File: src/rtl/spi_cfg_master.sv
// SPI master that frames (address, data) register writes for the demoscene config slave.
// Mode 0, MSB first: FLUSH pulse with SSEL high, header byte, address/data pairs, then a commit TAIL pulse.
module spi_cfg_master #(
  parameter int unsigned CLK_DIV   = 2,
  parameter logic [7:0]  HEADER    = 8'h00,
  parameter int unsigned MAX_PAIRS = 7
) (
  input  logic       clk,
  input  logic       rst,
  input  logic       cmd_valid,
  output logic       cmd_ready,
  input  logic [3:0] cmd_addr,
  input  logic [7:0] cmd_data,
  input  logic       cmd_last,
  output logic       SCLK,
  output logic       SSEL,
  output logic       MOSI,
  input  logic       MISO,
  output logic       busy,
  output logic       done,
  output logic       ack
);

  typedef enum logic [2:0] {
    IDLE,
    FLUSH,
    SETUP,
    SHIFT,
    WAIT,
    TAIL,
    HOLD
  } state_t;

  typedef enum logic [1:0] {
    BYTE_HDR,
    BYTE_ADDR,
    BYTE_DATA
  } byte_t;

  localparam logic [7:0] DIV_LAST = 8'(CLK_DIV - 1);
  localparam logic [2:0] PAIR_MAX = 3'(MAX_PAIRS);

  state_t     state;
  byte_t      byte_sel;
  logic [7:0] div_cnt;
  logic [2:0] bit_cnt;
  logic [2:0] pair_cnt;
  logic [7:0] shreg;
  logic [3:0] addr_q;
  logic [7:0] data_q;
  logic       last_q;
  logic       pair_end;

  logic       phase_end;
  logic       accept;

  always_comb begin
    phase_end = (div_cnt == DIV_LAST);
    accept    = cmd_valid & cmd_ready;
  end

  always_ff @(posedge clk) begin
    if (rst) begin
      state     <= IDLE;
      byte_sel  <= BYTE_HDR;
      div_cnt   <= '0;
      bit_cnt   <= '0;
      pair_cnt  <= '0;
      shreg     <= '0;
      addr_q    <= '0;
      data_q    <= '0;
      last_q    <= 1'b0;
      pair_end  <= 1'b0;
      cmd_ready <= 1'b0;
      SCLK      <= 1'b0;
      SSEL      <= 1'b1;
      MOSI      <= 1'b0;
      busy      <= 1'b0;
      done      <= 1'b0;
      ack       <= 1'b0;
    end else begin
      done    <= 1'b0;
      // Phase timer wraps every H cycles; untimed states pin it to zero so the next phase starts aligned.
      div_cnt <= phase_end ? '0 : div_cnt + 8'd1;

      case (state)
        IDLE: begin
          div_cnt   <= '0;
          cmd_ready <= 1'b1;
          if (accept) begin
            addr_q    <= cmd_addr;
            data_q    <= cmd_data;
            last_q    <= cmd_last;
            pair_cnt  <= 3'd1;
            shreg     <= HEADER;
            byte_sel  <= BYTE_HDR;
            bit_cnt   <= '0;
            cmd_ready <= 1'b0;
            busy      <= 1'b1;
            SCLK      <= 1'b1;
            state     <= FLUSH;
          end
        end

        FLUSH: begin
          if (phase_end) begin
            if (SCLK) begin
              SCLK <= 1'b0;
            end else begin
              SSEL  <= 1'b0;
              MOSI  <= shreg[7];
              state <= SETUP;
            end
          end
        end

        SETUP: begin
          if (phase_end) begin
            SCLK  <= 1'b1;
            state <= SHIFT;
          end
        end

        SHIFT: begin
          if (phase_end) begin
            if (SCLK) begin
              SCLK <= 1'b0;
              if (bit_cnt != 3'd7) begin
                bit_cnt <= bit_cnt + 3'd1;
                shreg   <= {shreg[6:0], 1'b0};
                MOSI    <= shreg[6];
              end else begin
                bit_cnt <= '0;
                case (byte_sel)
                  BYTE_HDR: begin
                    shreg    <= {4'h0, addr_q};
                    MOSI     <= 1'b0;
                    byte_sel <= BYTE_ADDR;
                  end
                  BYTE_ADDR: begin
                    shreg    <= data_q;
                    MOSI     <= data_q[7];
                    byte_sel <= BYTE_DATA;
                  end
                  default: begin
                    MOSI     <= 1'b0;
                    pair_end <= 1'b1;
                  end
                endcase
              end
            end else if (pair_end) begin
              // The data byte's low phase has elapsed; either close the frame or park for the next pair.
              pair_end <= 1'b0;
              if (last_q || (pair_cnt == PAIR_MAX)) begin
                SCLK  <= 1'b1;
                ack   <= MISO;
                state <= TAIL;
              end else begin
                cmd_ready <= 1'b1;
                state     <= WAIT;
              end
            end else begin
              SCLK <= 1'b1;
            end
          end
        end

        WAIT: begin
          div_cnt <= '0;
          if (accept) begin
            addr_q    <= cmd_addr;
            data_q    <= cmd_data;
            last_q    <= cmd_last;
            pair_cnt  <= pair_cnt + 3'd1;
            shreg     <= {4'h0, cmd_addr};
            byte_sel  <= BYTE_ADDR;
            bit_cnt   <= '0;
            MOSI      <= 1'b0;
            cmd_ready <= 1'b0;
            state     <= SETUP;
          end
        end

        TAIL: begin
          if (phase_end) begin
            if (SCLK) begin
              SCLK <= 1'b0;
            end else begin
              state <= HOLD;
            end
          end
        end

        HOLD: begin
          if (phase_end) begin
            SSEL  <= 1'b1;
            done  <= 1'b1;
            busy  <= 1'b0;
            state <= IDLE;
          end
        end

        default: begin
          state <= IDLE;
        end
      endcase
    end
  end

endmodule
File: config.mk
export PLATFORM = asap7
export DESIGN_NAME = spi_cfg_master
export DESIGN_NICKNAME = d
export VERILOG_FILES = /design/src/rtl/spi_cfg_master.sv
export SDC_FILE = /design/constraint.sdc
export NUM_CORES = 1
export LEC_CHECK = 0
export BUFFER_PORTS_ARGS = -buffer_cell BUFx2_ASAP7_75t_R
export CORE_ASPECT_RATIO = 1.2
export CORE_MARGIN = 0.5
export CORE_UTILIZATION = 45
export CORNER = BC
export DETAILED_ROUTE_END_ITERATION = 10
export PLACE_DENSITY = 0.69
export SETUP_SLACK_MARGIN = 10.0
export SYNTH_ARGS = -nofsm -noshare
export SYNTH_HDL_FRONTEND = slang
export SYNTH_SLANG_ARGS = --single-unit
File: constraint.sdc
# times in ps, capacitances in fF
create_clock -name clk -period 630 [get_ports clk]
set_input_delay 126 -clock clk [delete_from_list [all_inputs] [get_ports clk]]
set_output_delay 126 -clock clk [all_outputs]
set_load 0.5 [all_outputs]
-- After elaboration in Yosys (flattened, before gate mapping)
Index checks and enable logic that the tools add are counted.
- register bits: 48
- bits in latches: 0
- RAM bits: 0
- bits in read-only memories: 0
- bits of input ports: 17
- output and inout bits: 7
- logic and storage cells: 145
- memories: 0
- add/subtract/negate cells: 3
- multiply operators: 0
- div/mod/pow operators: 0
- magnitude comparators: 0
- eq/ne operators: 30
- shifts and indexed selects: 0
- mux-type cells: 64
- bitwise operators: 3
- reduce and logical (&&, ||, !) cells: 28
- operator list (kind ; count):
    $mux 3 ; 16
    $mux 8 ; 5
    $ne 2x2->1 const B ; 16
    $mux 1 ; 26
    $pmux 8 s3 ; 1
    $pmux 3 s7 ; 1
    $reduce_and 6->1 ; 3
    $pmux 8 s2 ; 1
    $eq 3x3->1 const B ; 4
    $pmux 3 s2 ; 2
    $reduce_and 4->1 ; 3
    $reduce_and 11->1 ; 1
    $mux 2 ; 5
    $reduce_and 5->1 ; 2
    $add 8x1->8 const B ; 1
    $eq 8x1->1 const B ; 1
    $reduce_bool 2->1 ; 4
    $reduce_or 2->1 ; 4
    $reduce_and 7->1 ; 1
    $add 3x1->3 const B ; 2
    $eq 3x2->1 const B ; 2
    $pmux 1 s3 ; 2
    $pmux 2 s3 ; 1
    $reduce_and 3->1 ; 2
    other kinds (18) ; 22

-- Logic depth before layout (Yosys ltp)
Gate-level depths: netlist (run 1).
- depth in word-level cells: 7
- mapped depth: 9
- gate-level depth less buffers: 6

-- Worst setup path after synthesis (run 1)
Ideal clock, no wire load.
- kind: input port to flip-flop
- from: in cmd_valid
- to: reg shreg[3]
- library setup time: 15.2 ps
- arrival: 259.5 ps
- required time: 614.8 ps
- slack: 355.3 ps
- stages on the path: 8
- buffers on the path: 2
- cell sequence: INVx1 OR3x2 AO22x2 AO21x1 BUFx6f BUFx12f NAND2x1 OA211x2
- cells in the longest elaborated chain, start to end: 3
- elaborated cells between the ends (all ways): 4
- classes of those cells: 2 x eq/ne; 1 x bitwise; 1 x reduce/logical
- RTL lines (element ; RTL line ; source):
    from (decl) ; 10 ; input logic cmd_valid,
    $and 1x1->1 * ; 59 ; accept = cmd_valid & cmd_ready;
    $ne 2x2->1 (no source line) ; n/a ;
    $reduce_and 6->1 (no source line) * ; n/a ;
    to (signal assigned) ; 130 ; shreg <= {shreg[6:0], 1'b0};
    to (signal assigned) ; 136 ; shreg <= {4'h0, addr_q};
    to (signal assigned) ; 141 ; shreg <= data_q;
    to (decl) ; 48 ; logic [7:0] shreg;
Mark *: on every way between the ends. The rest lies on a longest branch, timed or not.
A chain may end at the register's enable or synchronous reset.

-- Worst setup path in the final report (run 1)
- from: in cmd_valid
- to: reg shreg[6]
Same word-level chain as after synthesis.

==> flow_summary_export.csv, run 1 <==
group,metric,value,unit
run_status,status,"finished, final reports clean",
critical_path,regToRegStartpoint,"state[1]",
global_route,grt_use_m2,0.167,
global_route,m3_usage,0.151,
floorplanning,chipHeight,10.8,um
synthesis,synthCells,278,
synthesis,synth.cell_area,36.3,sq um
sta,maxSlewHeadroom,0.516,
critical_path,critPathSlowestCell,"OR3x2",
run,maxCapViolCount,0,
global_route,grt_overflow,0,
floorplanning,initial_core_util,0.459,
sta,rsz0062_at_grt,"no",
cells_and_area,final_cell_mix,"DFFHQNx1 (48), NAND2x1 (39), OA211x2 (35), INVx1 (29), BUFx2 (29)",
detailed_routing,vias_per_cell,6.83,
sta,finalClockSkew,3.86,ps
floorplanning,core,79.3,sq um
clock_network,clock_path_buffers,2,
sta,final.period_utilization,0.507,
min_path,min_from,"bit_cnt[2]",
floorplanning,dieArea,99.8,sq um
cells_and_area,multi_input_area,19.4,sq um
clock_network,numCtsBuffers,5,
clock_network,post-cts-setup-buffer-count,0,
power,powerDensity,10000,mW/mm^2
detailed_routing,drc,0,
synthesis,synth_nets,295,
sta,setup_viol,0,
min_path,whs_path_depth,2,
floorplanning,num_rows,36,
cells_and_area,seqCellArea,14.0,sq um
detailed_routing,vias,2486,
cells_and_area,areaGrowthSynthToFinish,7.82,%
min_path,worstHoldPathType,"reg2reg",
clock_network,insertion_delay,41,ps
detailed_routing,drt_wl_total,585,um
synthesis,synth_flop_cell,"DFFHQNx1",
synthesis,yosysSeqAreaShare,0.385,
floorplanning,io_pins,24,
synthesis,yosys_warnings,1,
critical_path,setup.worst_path.end_class,"register",
cells_and_area,nFillCells,440,
critical_path,crit_required,661,ps
global_route,grt_max_degree,37,
detailed_routing,avgRoutedWirePerCell,1.61,um
place,io_buffer_count,23,
sta,period_needed,319,ps
synthesis,syn_avg_cell_area,0.131,sq um
critical_path,critPathMaxStageDelay,54,ps
sta,worst_pin_slew,155,ps
global_route,track_usage,0.0733,
clock_network,clockRootBuffer,"BUFx2",
floorplanning,dieWidth,9.20,um
power,ir_drop,1.75,mV
cells_and_area,diodes,0,
clock_network,postCtsHoldBufs,0,
critical_path,critical_path_class,"in2reg",
global_route,grt_pass1_wl,986,um
min_path,worstHoldEndpoint,"bit_cnt[2]",
global_route,grt-busiest-layer,"M2",
detailed_routing,drt_iter0_drc,72,
sta,max_freq,3.13,GHz
critical_path,path_cells,"BUFx2 > INVx1 > OR3x2 > AO22x2 > AO21x1 > NAND2x1 > OA211x2",
critical_path,r2r_setup_slack,312,ps
synthesis,ys_types,38,
global_route,grtUsagem4,0.0157,
critical_path,reg2reg_depth,6,
synthesis,ys_seq_elements,48,
clock_network,cts_sinks,48,
sta,hold_ws,49.1,ps
detailed_routing,drtAntennaViolNets,0,
critical_path,rr_endpoint,"shreg[6]",
synthesis,async_flop_share,0,
global_route,first_global_vias,2351,
clock_network,htreeDepth,2,
critical_path,crit_path_max_fanout,34,
cells_and_area,nets,309,
critical_path,cp_data_arrival_time,351,ps
power,p_leak,24.1,nW
place,dp_hpwl,396,um
clock_network,cts_resized,0,
clock_network,cts_tree,"built",
critical_path,startpoint_type,"primary input",
sta,hold_viol,0,
sta,setup-tns-final,0,ps
place,place_congestion,0.558,
detailed_routing,dr.pass1.iters,4,
clock_network,path_clk_slew,30,ps
cells_and_area,final_common_cell,"DFFHQNx1",
sta,finalMaxSlewViolations,0,
cells_and_area,drive_gt1_frac,0.332,
[registers in the layout (all words and copies together) (netlist names), 2 cells and up]
register / flops
data_q: 8
div_cnt: 8
shreg: 8
addr_q: 4
bit_cnt: 3
pair_cnt: 3
state: 3
byte_sel: 2
[logic make-up after synthesis]
family                    after synthesis  share of synthesized area
and+or+nand+nor                       103                      0.270
AOI/OAI and AO/OA                      79                      0.255
DFF                                    48                      0.385
buffers and inverters                  46                     0.0810
xor gates and xnor gates                2                    0.00882
[worst max-delay path, delay by kind of cell]
family	cells	cell delay [ps]
compound gates	3	110
buf+inv	2	22
simple gates	2	71
[synth_stat cells (4+ instances only)]
master | n | area (sq um)
AND2x2 | 8 | 0.700
AO21x1 | 11 | 0.962
OR4x1 | 5 | 0.510
BUFx2 | 10 | 0.729
NAND2x1 | 39 | 3.41
AO221x1 | 4 | 0.583
DFFHQNx1 | 48 | 14.0
AND3x1 | 13 | 1.14
NOR2x1 | 7 | 0.612
INVx1 | 29 | 1.27
OAI22x1 | 4 | 0.583
OA21x2 | 6 | 0.612
OR3x1 | 11 | 0.962
OA211x2 | 35 | 4.08
OAI21x1 | 6 | 0.700
[where the power goes]
group	internal, mW	leakage [nW]	switching, mW
registers	0.154	7.82	0.0300
clock network	0.0236	0.489	0.0355
logic	0.0718	15.8	0.0766
total	0.250	24.1	0.142
[through the flow]
stage	total power [mW]	setup slack [ps]	instances	util	area [sq um]
floorplan	0.331	355	278	-	36.3
global placement	0.336	278	357	0.486	38.5
detailed placement	0.336	276	357	0.486	38.5
CTS	0.393	322	364	0.494	39.2
global route	0.405	303	364	0.494	39.2
finish	0.392	311	364	0.494	39.2
[metal layers]
layer / routed length [um] / share of wire
M7: 0 / 0
M6: 0 / 0
M5: 12 / 0.021
M4: 27 / 0.046
M3: 298 / 0.51
M2: 247 / 0.42
[layout make-up]
type,count,area share
inverters,30,0.0342
well taps,72,0.0536
clock buffers,7,0.0171
flip-flops and latches,48,0.357
multi-input cells,184,0.495
repair buffers,23,0.0428
[worst max path at each step]
| stage | start | endpoint | slack [ps] | cells after the start |
|---|---|---|---|---|
| after floorplan | cmd_valid | shreg[3] | 355 | 8 |
| after global placement | cmd_valid | shreg[3] | 278 | 7 |
| after detailed placement | cmd_valid | shreg[4] | 276 | 7 |
| after CTS | cmd_valid | shreg[4] | 322 | 7 |
| after global routing | state[1] | shreg[6] | 303 | 6 |
| final | cmd_valid | shreg[6] | 311 | 7 |
(Power assumes the default switching activity.)
==> run 2, diff against run 1 <==
PLACE_DENSITY = 0.71   (was 0.69)
clock period = 270 ps   (was 630 ps; I/O delays follow)
==> run 2 against run 1 <==
Register-to-register slack lost 290 ps. Final cell count grew 2.2%. Worst hold slack lost 25 ps. Highest routed layer unchanged. Flip-flop and latch count is the same. Combinational power grew 150%. Core utilization grew 0.97 points. Largest cell class unchanged.
==> flow_summary_export.csv, run 2 (same netlist as run 1, synthesis figures left out) <==
group,metric,value,unit
floorplanning,io_pins,24,
critical_path,cp_data_arrival_time,283,ps
detailed_routing,drt_iter0_drc,63,
sta,setup_viol,0,
sta,hold_viol,0,
global_route,grt_max_degree,34,
critical_path,setup.worst_path.end_class,"register",
detailed_routing,drc,0,
cells_and_area,final_cell_mix,"DFFHQNx1 (48), NAND2x1 (39), OA211x2 (35), INVx1 (29), BUFx2 (28)",
min_path,worstHoldPathType,"in2reg",
floorplanning,dieWidth,9.20,um
floorplanning,initial_core_util,0.459,
clock_network,numCtsBuffers,5,
floorplanning,dieArea,99.8,sq um
run,maxCapViolCount,0,
clock_network,htreeDepth,2,
sta,finalMaxSlewViolations,0,
global_route,grt-busiest-layer,"M2",
critical_path,startpoint_type,"register",
cells_and_area,areaGrowthSynthToFinish,9.95,%
critical_path,crit_required,305,ps
cells_and_area,final_common_cell,"DFFHQNx1",
place,io_buffer_count,23,
place,place_congestion,0.557,
power,p_leak,25.0,nW
sta,max_freq,4.04,GHz
clock_network,path_clk_slew,34,ps
power,powerDensity,23700,mW/mm^2
detailed_routing,vias_per_cell,6.80,
global_route,track_usage,0.0773,
floorplanning,core,79.3,sq um
detailed_routing,dr.pass1.iters,4,
clock_network,cts_tree,"built",
sta,worst_pin_slew,95.6,ps
global_route,grt_overflow,0,
clock_network,clock_path_buffers,2,
critical_path,crit_path_max_fanout,33,
detailed_routing,drtAntennaViolNets,0,
global_route,grt_pass1_wl,1030,um
critical_path,regToRegStartpoint,"state[0]",
clock_network,cts_sinks,48,
detailed_routing,drt_wl_total,616,um
clock_network,insertion_delay,42,ps
sta,final.period_utilization,0.918,
cells_and_area,nFillCells,448,
cells_and_area,diodes,0,
clock_network,postCtsHoldBufs,0,
power,ir_drop,5.17,mV
sta,setup_ws,22.2,ps
detailed_routing,avgRoutedWirePerCell,1.66,um
sta,period_needed,248,ps
sta,setup-tns-final,0,ps
cells_and_area,drive_gt1_frac,0.350,
cells_and_area,nets,316,
global_route,grtUsagem4,0.0157,
place,dp_hpwl,431,um
floorplanning,num_rows,36,
floorplanning,chipHeight,10.8,um
cells_and_area,reg_top3,"data_q (8), div_cnt (8), shreg (8)",
min_path,min_from,"rst",
sta,rsz0062_at_grt,"no",
clock_network,post-cts-setup-buffer-count,0,
critical_path,critPathLaunch,"state[0]",
run_status,status,"finished, final reports clean",
place,post-place-ws,28.8,ps
global_route,m3_usage,0.163,
clock_network,cts_resized,0,
global_route,grt_use_m2,0.174,
detailed_routing,vias,2531,
global_route,first_global_vias,2383,
clock_network,clockRootBuffer,"BUFx2",
critical_path,critical_path_class,"reg2reg",
sta,finalClockSkew,3.77,ps
sta,maxSlewHeadroom,0.701,
[run 2: cell types whose count changed in the layout (fill, tap and decap cells not counted)]
cell | previous run | this run
INVx6 | 0 | 1
BUFx4f | 0 | 1
BUFx3 | 0 | 7
BUFx2 | 29 | 28
[run 2: power by group]
part	switching (mW)	total, mW	internal (mW)
logic	0.189	0.366	0.177
clock network	0.0934	0.157	0.0635
registers	0.0635	0.424	0.361
[run 2: stage by stage]
step | util | hold slack, ps | area, sq um | cells | total power [mW]
2_1_floorplan | - | 45.8 | 36.3 | 278 | 0.771
3_3_place_gp | 0.494 | 46.7 | 39.1 | 364 | 0.795
3_5_place_dp | 0.494 | 47.2 | 39.1 | 364 | 0.798
4_1_cts | 0.504 | 23.7 | 40.0 | 372 | 0.948
5_1_grt | 0.504 | 22.9 | 40.0 | 372 | 0.979
6_report | 0.504 | 24.4 | 40.0 | 372 | 0.947
[run 2: final timing paths]
| kind | endpoint | slack [ps] | cells after the start |
|---|---|---|---|
| hold reg to reg | MOSI | 49 | 3 |
| setup reg to reg | pair_cnt[2] | 22 | 7 |
| hold / removal | state[2] | 24 | 2 |
| setup / recovery | pair_cnt[2] | 22 | 7 |
[run 2: worst max-delay path, cell delays in order (launching register included)]
cell	delay, ps
DFFHQNx1	76
NAND2x2	18
OR3x2	28
BUFx3	30
OR4x1	36
OAI21x1	6
AO22x1	16
AND2x2	15
[run 2: area by class of cell]
| cell class | instances | area [sq um] | share of cell area |
|---|---|---|---|
| clock buffers | 7 | 0.714 | 0.0179 |
| multi-input cells | 184 | 19.4 | 0.486 |
| well taps | 72 | 2.10 | 0.0525 |
| clock inverters | 1 | 0.117 | 0.00292 |
| repair buffers | 30 | 2.29 | 0.0573 |
| inverters | 30 | 1.34 | 0.0336 |
| flip-flops and latches | 48 | 14.0 | 0.350 |
[run 2: layer usage]
layer	routed length, um	part of all wire
M2	249	0.40
M3	326	0.53
M4	29	0.047
M5	11	0.018
M6	0	0
M7	0	0
==> run 3, diff against run 2 <==
ABC_AREA = 1   (was default)
==> run 3 against run 2 <==
Worst hold slack better by 5.4 ps. Register-to-register slack better by 3 ps. Area after synthesis is 18% higher. Clock power is 25% lower. Sequential share of layout area is 5.0 points lower. Setup slack better by 3.2 ps. Largest power group is now combinational cells.
==> flow_summary_export.csv, run 3 <==
group,metric,value,unit
detailed_routing,wl_m3,363,um
global_route,grt_overflow,0,
detailed_routing,drc,0,
min_path,worstHoldPathType,"in2reg",
sta,setup_ws,25.4,ps
cells_and_area,instances_no_fill,448,
detailed_routing,wl_m4,40,um
synthesis,ys_top_cells_by_count,"NAND2x1 (52), DFFHQNx1 (48), INVx1 (46)",
detailed_routing,drt_wl_total,689,um
floorplanning,initial_core_util,0.461,
floorplanning,io_pins,24,
clock_network,numCtsBuffers,5,
place,dp_hpwl,536,um
cells_and_area,final_area,46.7,sq um
clock_network,path_clk_slew,32,ps
global_route,grt_use_m2,0.172,
critical_path,path_cells,"INVx11 > NOR2x2 > NAND2x2 > AOI21x1 > NOR3x2 > NAND2x2 > AND2x2 > NOR2x2",
synthesis,yosysSeqAreaShare,0.326,
critical_path,critPathSlowestCell,"DFFHQNx1",
clock_network,htreeDepth,2,
synthesis,ys_types,31,
floorplanning,dieWidth,9.92,um
detailed_routing,avgRoutedWirePerCell,1.54,um
power,power.total,1.01,mW
clock_network,clockRootBuffer,"BUFx2",
global_route,m3_usage,0.168,
synthesis,synthCells,344,
cells_and_area,final_cell_mix,"NAND2x1 (52), DFFHQNx1 (48), INVx1 (46), NOR2x1 (32), BUFx2 (28)",
cells_and_area,nFillCells,475,
sta,period_needed,245,ps
detailed_routing,vias_per_cell,6.19,
detailed_routing,drt_iter0_drc,15,
detailed_routing,wl_m2,273,um
synthesis,synth.cell_area,43.0,sq um
global_route,first_global_vias,2675,
place,place_area,46.1,sq um
floorplanning,dieArea,116,sq um
synthesis,synth.top_cell.area_share,0.326,
global_route,grt_max_degree,28,
global_route,track_usage,0.0779,
critical_path,startpoint_type,"register",
critical_path,crit_path_max_fanout,16,
power,p_leak,28.0,nW
clock_network,cts_resized,0,
clock_network,cts_tree,"built",
synthesis,ys_seq_elements,48,
sta,final.period_utilization,0.906,
critical_path,critPathMaxStageDelay,69,ps
synthesis,post-synth-top-area-cell,"DFFHQNx1",
floorplanning,num_rows,39,
cells_and_area,final_common_cell,"NAND2x1",
synthesis,synth_nets,361,
sta,hold_ws,29.8,ps
clock_network,insertion_delay,41,ps
floorplanning,core,93.3,sq um
synthesis,async_flop_share,0,
clock_network,postCtsHoldBufs,0,
critical_path,crit_required,303,ps
place,post-place-ws,27.4,ps
power,ir_drop,5.70,mV
cells_and_area,drive_gt1_frac,0.254,
sta,worst_pin_slew,78.8,ps
sta,finalMaxSlewViolations,0,
sta,maxSlewHeadroom,0.754,
global_route,grt_pass1_wl,1180,um
floorplanning,chipHeight,11.7,um
power,powerDensity,21700,mW/mm^2
run,maxCapViolCount,0,
sta,max_freq,4.09,GHz
critical_path,setup.worst_path.end_class,"register",
detailed_routing,vias,2775,
sta,hold_viol,0,
cells_and_area,final_util,0.500,
run_status,status,"finished, final reports clean",
synthesis,yosys_warnings,1,
synthesis,synth_flop_cell,"DFFHQNx1",
sta,finalClockSkew,3.28,ps
place,io_buffer_count,23,
place,place_congestion,0.556,
synthesis,syn_avg_cell_area,0.125,sq um
detailed_routing,drtAntennaViolNets,0,
clock_network,cts_sinks,48,
synthesis,yosys-top-cells-area,"DFFHQNx1 (33%), NAND2x1 (11%), OAI21x1 (7.3%)",
critical_path,critical_path_class,"reg2reg",
detailed_routing,dr.pass1.iters,2,
cells_and_area,nets,387,
clock_network,post-cts-setup-buffer-count,0,
global_route,grt-busiest-layer,"M2",
global_route,grtUsagem4,0.0221,
clock_network,clock_path_buffers,2,
place,placedCellCount,441,
critical_path,r2r_setup_slack,25,ps
sta,setup_viol,0,
synthesis,yosysMostFrequentCell,"NAND2x1",
sta,rsz0062_at_grt,"no",
cells_and_area,diodes,0,
cells_and_area,areaGrowthSynthToFinish,8.55,%
cells_and_area,reg_top3,"data_q (8), div_cnt (8), shreg (8)",
sta,setup-tns-final,0,ps
critical_path,cp_data_arrival_time,278,ps
[run 3: path summary, 6_finish.rpt]
kind                    start         end  depth (start not counted)
setup / recovery     state[2]    shreg[5]                          8
hold / removal    cmd_data[4]   data_q[4]                          2
setup reg to reg     state[2]    shreg[5]                          8
hold reg to reg    bit_cnt[1]  bit_cnt[1]                          1
[run 3: final cells by class]
type,count,area (sq um),share of cell area
multi-input combinational,235,25.1,0.539
sequential,48,14.0,0.300
timing repair buffer,31,2.38,0.0509
inverter,49,2.36,0.0506
tap,78,2.27,0.0488
clock buffer,5,0.365,0.00781
clock inverter,2,0.146,0.00313
[run 3: layer usage]
| metal | up-vias | share of wire |
|---|---|---|
| M7 | - | 0 |
| M6 | 0 | 0 |
| M5 | 0 | 0.017 |
| M4 | 21 | 0.058 |
| M3 | 94 | 0.53 |
| M2 | 1495 | 0.40 |
| M1 | 1165 | - |
[run 3: worst max-delay path, delay by kind of cell, from the launching register on]
family                 cells  cell delay (ps)
buffers and inverters      1               15
AOI/OAI and AO/OA          1               23
and+or+nand+nor            6              123
DFF                        1               69
[run 3: kinds of logic (layout without fill, tap and decap cells)]
| logic type | Yosys count | in the layout | share of synthesized area |
|---|---|---|---|
| and+or+nand+nor | 147 | 147 | 0.349 |
| AOI/OAI and AO/OA | 88 | 88 | 0.236 |
| buffers and inverters | 61 | 87 | 0.0896 |
| DFF | 48 | 48 | 0.326 |
[run 3: report_power, final]
part	internal, mW	switching, mW	total [mW]
logic	0.197	0.292	0.489
registers	0.350	0.0529	0.403
clock network	0.0298	0.0886	0.118
